**src/rtl/strb_window_sample_buffer.sv**
```systemverilog
// strb_window_sample_buffer
//   Captures one ADC channel's samples while store_strb is high, removes the
//   channel's fixed front-end bit inversion, holds the window in a local buffer
//   and then drains it as a valid/ready stream towards the readout packer.
//
// Ports
//   i_clk357         357 MHz sample clock, rising edge
//   i_rst_n          asynchronous active-low reset
//   i_store_strb     capture window, high while samples are valid
//   i_data_in        raw channel sample (bit-inverted per BITFLIP)
//   i_flags_clr      single-cycle pulse clearing overflow / missed_trig
//   i_rd_ready       downstream accepts o_rd_data this cycle
//   o_rd_valid       o_rd_data holds a stored sample
//   o_rd_data        corrected sample, two's complement
//   o_rd_last        with o_rd_valid: final sample of the window
//   o_sample_count   samples captured in the last / current window
//   o_trig_count     windows accepted since reset (wraps)
//   o_overflow       sticky: a window exceeded DEPTH samples
//   o_missed_trig    sticky: a window started while draining
//   o_busy           high while storing or draining
module strb_window_sample_buffer #(
  parameter int unsigned        DATA_W  = 13,
  parameter logic [DATA_W-1:0]  BITFLIP = '0,
  parameter int unsigned        DEPTH   = 164,
  parameter int unsigned        ADDR_W  = 8
) (
  input  logic                     i_clk357,
  input  logic                     i_rst_n,
  input  logic                     i_store_strb,
  input  logic [DATA_W-1:0]        i_data_in,
  input  logic                     i_flags_clr,
  input  logic                     i_rd_ready,
  output logic                     o_rd_valid,
  output logic signed [DATA_W-1:0] o_rd_data,
  output logic                     o_rd_last,
  output logic [ADDR_W:0]          o_sample_count,
  output logic [15:0]              o_trig_count,
  output logic                     o_overflow,
  output logic                     o_missed_trig,
  output logic                     o_busy
);

  localparam logic [ADDR_W:0] DEPTH_C = (ADDR_W + 1)'(DEPTH);

  typedef enum logic [1:0] {StIdle, StStore, StDrain} state_e;

  state_e              r_state;
  logic [DATA_W-1:0]   r_din_q;
  logic                r_strb_q;
  logic                r_strb_qq;
  // Write pointer doubles as the live sample count of the window.
  logic [ADDR_W:0]     r_wr_ptr;
  logic [ADDR_W:0]     r_fetch_ptr;
  // Stage 1: registered buffer read; stage 2: output (prefetch) register.
  logic [DATA_W-1:0]   r_mem_q;
  logic                r_mem_vld;
  logic                r_mem_last;
  logic                r_rd_valid;
  logic [DATA_W-1:0]   r_rd_data;
  logic                r_rd_last;
  logic [15:0]         r_trig_count;
  logic                r_overflow;
  logic                r_missed;

  logic [DATA_W-1:0]   r_mem [DEPTH];

  logic                w_rise;
  logic                w_xfer;
  logic                w_s1_take;
  logic                w_fetch;
  logic                w_wr_en;
  logic [ADDR_W-1:0]   w_wr_addr;
  logic [ADDR_W:0]     w_last_idx;

  assign w_rise     = r_strb_q & ~r_strb_qq;
  assign w_xfer     = r_rd_valid & i_rd_ready;
  // Stage 1 moves into the output register when that register is empty or emptying.
  assign w_s1_take  = r_mem_vld & (~r_rd_valid | w_xfer);
  assign w_fetch    = (r_state == StDrain) && (r_fetch_ptr < r_wr_ptr) &&
                      (~r_mem_vld || w_s1_take);
  assign w_wr_en    = ((r_state == StIdle) && w_rise) ||
                      ((r_state == StStore) && r_strb_q && (r_wr_ptr < DEPTH_C));
  assign w_wr_addr  = (r_state == StIdle) ? '0 : r_wr_ptr[ADDR_W-1:0];
  assign w_last_idx = r_wr_ptr - 1'b1;

  // Sample buffer: no reset, contents are only meaningful below r_wr_ptr.
  always_ff @(posedge i_clk357) begin
    if (w_wr_en) begin
      r_mem[w_wr_addr] <= r_din_q;
    end
  end

  always_ff @(posedge i_clk357 or negedge i_rst_n) begin
    if (!i_rst_n) begin
      r_state      <= StIdle;
      r_din_q      <= '0;
      r_strb_q     <= 1'b0;
      r_strb_qq    <= 1'b0;
      r_wr_ptr     <= '0;
      r_fetch_ptr  <= '0;
      r_mem_q      <= '0;
      r_mem_vld    <= 1'b0;
      r_mem_last   <= 1'b0;
      r_rd_valid   <= 1'b0;
      r_rd_data    <= '0;
      r_rd_last    <= 1'b0;
      r_trig_count <= '0;
      r_overflow   <= 1'b0;
      r_missed     <= 1'b0;
    end else begin
      r_din_q   <= i_data_in ^ BITFLIP;
      r_strb_q  <= i_store_strb;
      r_strb_qq <= r_strb_q;

      // Clear first so a set in the same cycle (below) takes priority.
      if (i_flags_clr) begin
        r_overflow <= 1'b0;
        r_missed   <= 1'b0;
      end

      if (w_fetch) begin
        r_mem_q     <= r_mem[r_fetch_ptr[ADDR_W-1:0]];
        r_mem_last  <= (r_fetch_ptr == w_last_idx);
        r_fetch_ptr <= r_fetch_ptr + 1'b1;
        r_mem_vld   <= 1'b1;
      end else if (w_s1_take) begin
        r_mem_vld <= 1'b0;
      end

      if (w_s1_take) begin
        r_rd_valid <= 1'b1;
        r_rd_data  <= r_mem_q;
        r_rd_last  <= r_mem_last;
      end else if (w_xfer) begin
        r_rd_valid <= 1'b0;
      end

      unique case (r_state)
        StIdle: begin
          if (w_rise) begin
            r_state      <= StStore;
            r_wr_ptr     <= (ADDR_W + 1)'(1);
            r_trig_count <= r_trig_count + 1'b1;
          end
        end
        StStore: begin
          if (r_strb_q) begin
            if (r_wr_ptr < DEPTH_C) begin
              r_wr_ptr <= r_wr_ptr + 1'b1;
            end else begin
              r_overflow <= 1'b1;
            end
          end else begin
            r_state     <= StDrain;
            r_fetch_ptr <= '0;
            r_mem_vld   <= 1'b0;
          end
        end
        StDrain: begin
          if (w_rise) begin
            r_missed <= 1'b1;
          end
          if (w_xfer && r_rd_last) begin
            r_state    <= StIdle;
            r_rd_valid <= 1'b0;
            r_mem_vld  <= 1'b0;
          end
        end
        default: r_state <= StIdle;
      endcase
    end
  end

  assign o_rd_valid     = r_rd_valid;
  assign o_rd_data      = r_rd_data;
  assign o_rd_last      = r_rd_last;
  assign o_sample_count = r_wr_ptr;
  assign o_trig_count   = r_trig_count;
  assign o_overflow     = r_overflow;
  assign o_missed_trig  = r_missed;
  assign o_busy         = (r_state != StIdle);

endmodule

```
**config.mk**
```make
export PLATFORM = ihp-sg13g2
export DESIGN_NAME = strb_window_sample_buffer
export DESIGN_NICKNAME = d
export VERILOG_FILES = /design/src/rtl/strb_window_sample_buffer.sv
export SDC_FILE = /design/constraint.sdc
export NUM_CORES = 2
export LEC_CHECK = 0
export BUFFER_PORTS_ARGS = -buffer_cell sg13g2_buf_1
export CAP_MARGIN = 20
export CORE_UTILIZATION = 45
export DETAILED_ROUTE_END_ITERATION = 12
export GPL_TIMING_DRIVEN = 0
export PLACE_DENSITY = 0.67
export SLEW_MARGIN = 15
export SYNTH_ARGS = -nofsm -noshare
export SYNTH_HDL_FRONTEND = slang
export SYNTH_SLANG_ARGS = --single-unit
```
**constraint.sdc**
```tcl
create_clock -name i_clk357 -period 2 [get_ports i_clk357]
set_input_delay 0.6 -clock i_clk357 [delete_from_list [all_inputs] [get_ports i_clk357]]
set_output_delay 0.6 -clock i_clk357 [all_outputs]
set_load 0.02 [all_outputs]
```
==> impl_metrics.ini <==
[outcome]
outcome = finished with violations
violations = fanout limit, setup timing

[sta]
setup_tns_ns = -463.48
grt_setup_unrepaired = yes
skew_ns = 0.0212
max_clock_freq_ghz = 0.335
maxSlewViolCount = 0
fin_crit_ns = 2.98
finalCritPeriodShare = 1.49
holdWs_ns = 0.227
setup_viol = 1608
drv_fanout = 6
hold_violations = 0
worstMarginPinSlew_ns = 0.914
max_slew_margin = 0.636
worst_slack_ns = -0.981

[synthesis]
synth.largest_area_cell = dfrbpq_1
synth-seq-area-share = 0.568
avgSynthCellArea_um2 = 25.9
yosysUniqueCellTypes = 40
synth_flop_cell = dfrbpq_1
ys_warn_count = 1
synthesis.area_um2 = 191000
synth_common_cells = 2234 x mux2_1, 2215 x dfrbpq_1, 455 x mux4_1
ys_ff_latch = 2215
netlist.area_leader.share = 0.568
synth.area.top_cells = dfrbpq_1 57%, mux2_1 21%, mux4_1 9.1%
synth_most_common_cell = mux2_1
syn-instance-count = 7379

[setup_path]
start_kind = register
path_class = reg2reg
arrival_ns = 3.34
crit_chain = buf_8, inv_1, buf_4, buf_2, buf_4, buf_4, buf_4, a221oi_1, a21oi_2, o21ai_1, nand4_1, o21ai_1, mux2_1
slowest_delay_ns = 0.53
cp_slowest_cell = o21ai_1
required_ns = 2.36
cpMostUsedCell = buf_4
endpoint_kind = register
cp_max_fo = 8

[placed_design]
dp_hpwl_um = 580000
place.gp.congestion = 0.597
port_buffers = 60

[grt]
grt_antenna_before_repair = 30
grt_overflow_total = 0
grt_max_degree = 17
grtUsageTotal = 0.195
grt_pass1_wl_um = 925000
first_global_vias = 75000

[cells_and_area]
area_growth_pct = 28.1
fillCellCount = 19900
layout.nets = 10900
drive_gt1_frac = 0.141

[cts]
tritoncts = built
cts_made_buffers = 358
cts_sinks = 2215
clockBufferDepth = 4
path_clk_slew_ns = 0.03
root_buffer = buf_16
clk_latency_ns = 0.49
htree_levels = 6

[floorplan]
core_region_area_um2 = 421000
nWellTaps = 0
start_util = 0.454
num_io_pins = 61
die_x_um = 686
rows = 171
die_y_um = 686
dieArea_um2 = 471000

[power_and_ir_drop]
ir_drop_v = 0.0277
leakage_uw = 13.1
pwr_density_cell_nw_per_um2 = 606
fin_total_pwr_uw = 148000

[drt]
vias = 79900
vias_per_cell = 7.30
wl_metal2_um = 285000
dr_wl_metal3_um = 333000
dr.pass1.iters = 8
avgRoutedWirePerCell_um = 67.6
drc = 0
wirelength_um = 740000
dr_wl_metal4_um = 99100
top_layer = Metal5
antenna_left = 0
drtIter0Drc = 10100

[job]
maxCapViolCount = 0

[worst_hold_path]
hold_path.class = reg2reg
-- through the flow --
step                instance area, um^2   util  instances  worst slack, ns
floorplan                        206000      -       9510            0.198
global placement                 207000  0.492       9570            -1.66
detailed placement               213000  0.505      10300            -3.58
CTS                              241000  0.572      10800           -0.915
global route                     244000  0.581      10900           -0.962
finish                           245000  0.581      10900           -0.981
-- kinds of logic after synthesis --
| family | Yosys count | synth area share |
|---|---|---|
| other | 1 | 0.0000380 |
| buffers and inverters | 951 | 0.0541 |
| xor gates and xnor gates | 21 | 0.00160 |
| DFF | 2215 | 0.568 |
| and+or+nand+nor | 944 | 0.0428 |
| muxes | 2689 | 0.303 |
| AOI/OAI and AO/OA | 558 | 0.0302 |
-- power by group --
part	switching (uW)	internal [uW]
registers	504	61300
logic	22700	19400
clock network	15100	29200
-- worst paths after layout --
check                               start                 to  slack, ns  cells after the start
max                        r_fetch_ptr[3]        r_mem_q[11]      -0.98                     13
min                              r_strb_q          r_strb_qq       0.23                      0
max reg2reg                r_fetch_ptr[3]        r_mem_q[11]      -0.98                     13
min reg2reg                      r_strb_q          r_strb_qq       0.23                      0
max in group asynchronous         i_rst_n        r_mem_q[10]       0.22                      5
min in group asynchronous         i_rst_n  o_sample_count[3]       0.77                      2
-- registers in the layout, indices dropped and copies added (netlist names) --
register and cells:
r_fetch_ptr 9, r_state 2, o_sample_count 9, r_strb_q 1, r_strb_qq 1, r_mem 2132
r_din_q 13, r_mem_last 1, r_mem_q 13, o_rd_last 1, r_mem_vld 1, o_rd_valid 1
o_overflow 1, o_missed_trig 1, o_trig_count 16, o_rd_data 13
-- metal layers --
metal   vias to the layer above  global-route usage
Metal3                     5980               0.327
Metal2                    39200               0.382
Metal5                        -              0.0145
Metal1                    33900                   -
Metal4                      815              0.0618
-- layout make-up --
| cell class | instances | area [um^2] | area share |
|---|---|---|---|
| flip-flops and latches | 2215 | 109000 | 0.444 |
| multi-input cells | 4212 | 72500 | 0.297 |
| repair buffers | 1036 | 16100 | 0.0657 |
| inverters | 27 | 169 | 0.000690 |
| diodes | 16 | 87.1 | 0.000356 |
| clock inverters | 1 | 5.44 | 0.0000223 |
| plain buffers | 908 | 13500 | 0.0552 |
| clock buffers | 401 | 18200 | 0.0744 |
| tie cells | 2132 | 15500 | 0.0633 |
-- worst max-delay path: cells and delay by family (launching register included) --
family	cells	cell delay, ns
compound gates	4	1.13
mux	1	0.17
flops	1	0.19
buf+inv	7	0.96
simple gates	1	0.37
-- repair_timing --
| item | in CTS | in global routing |
|---|---|---|
| hold buffers | 12 | 1 |
| gates cloned | 0 | 0 |
| endpoints found under the setup margin | 2135 | 1967 |
| setup buffers | 125 | 135 |
| gates resized for setup | 1139 | 256 |
| pin swaps | 92 | 73 |
| hold endpoints to repair | 12 | 1 |
-- cell usage in the layout (no fill, tap or decap), types with 24 or more instances in the layout --
master,instances
a21o_1,48
a21oi_1,55
a221oi_1,74
a22oi_1,57
and2_1,27
buf_1,900
buf_16,627
buf_2,260
buf_4,291
buf_8,254
dfrbpq_1,2204
mux2_1,2230
mux4_1,455
nand2_1,205
nand2_2,24
nand2b_1,245
nand3_1,81
nand4_1,35
nor2_1,142
nor2_2,26
nor3_1,37
o21ai_1,308
or2_1,28
tiehi,2132
Note: power is estimated with default switching activity, not from simulation.
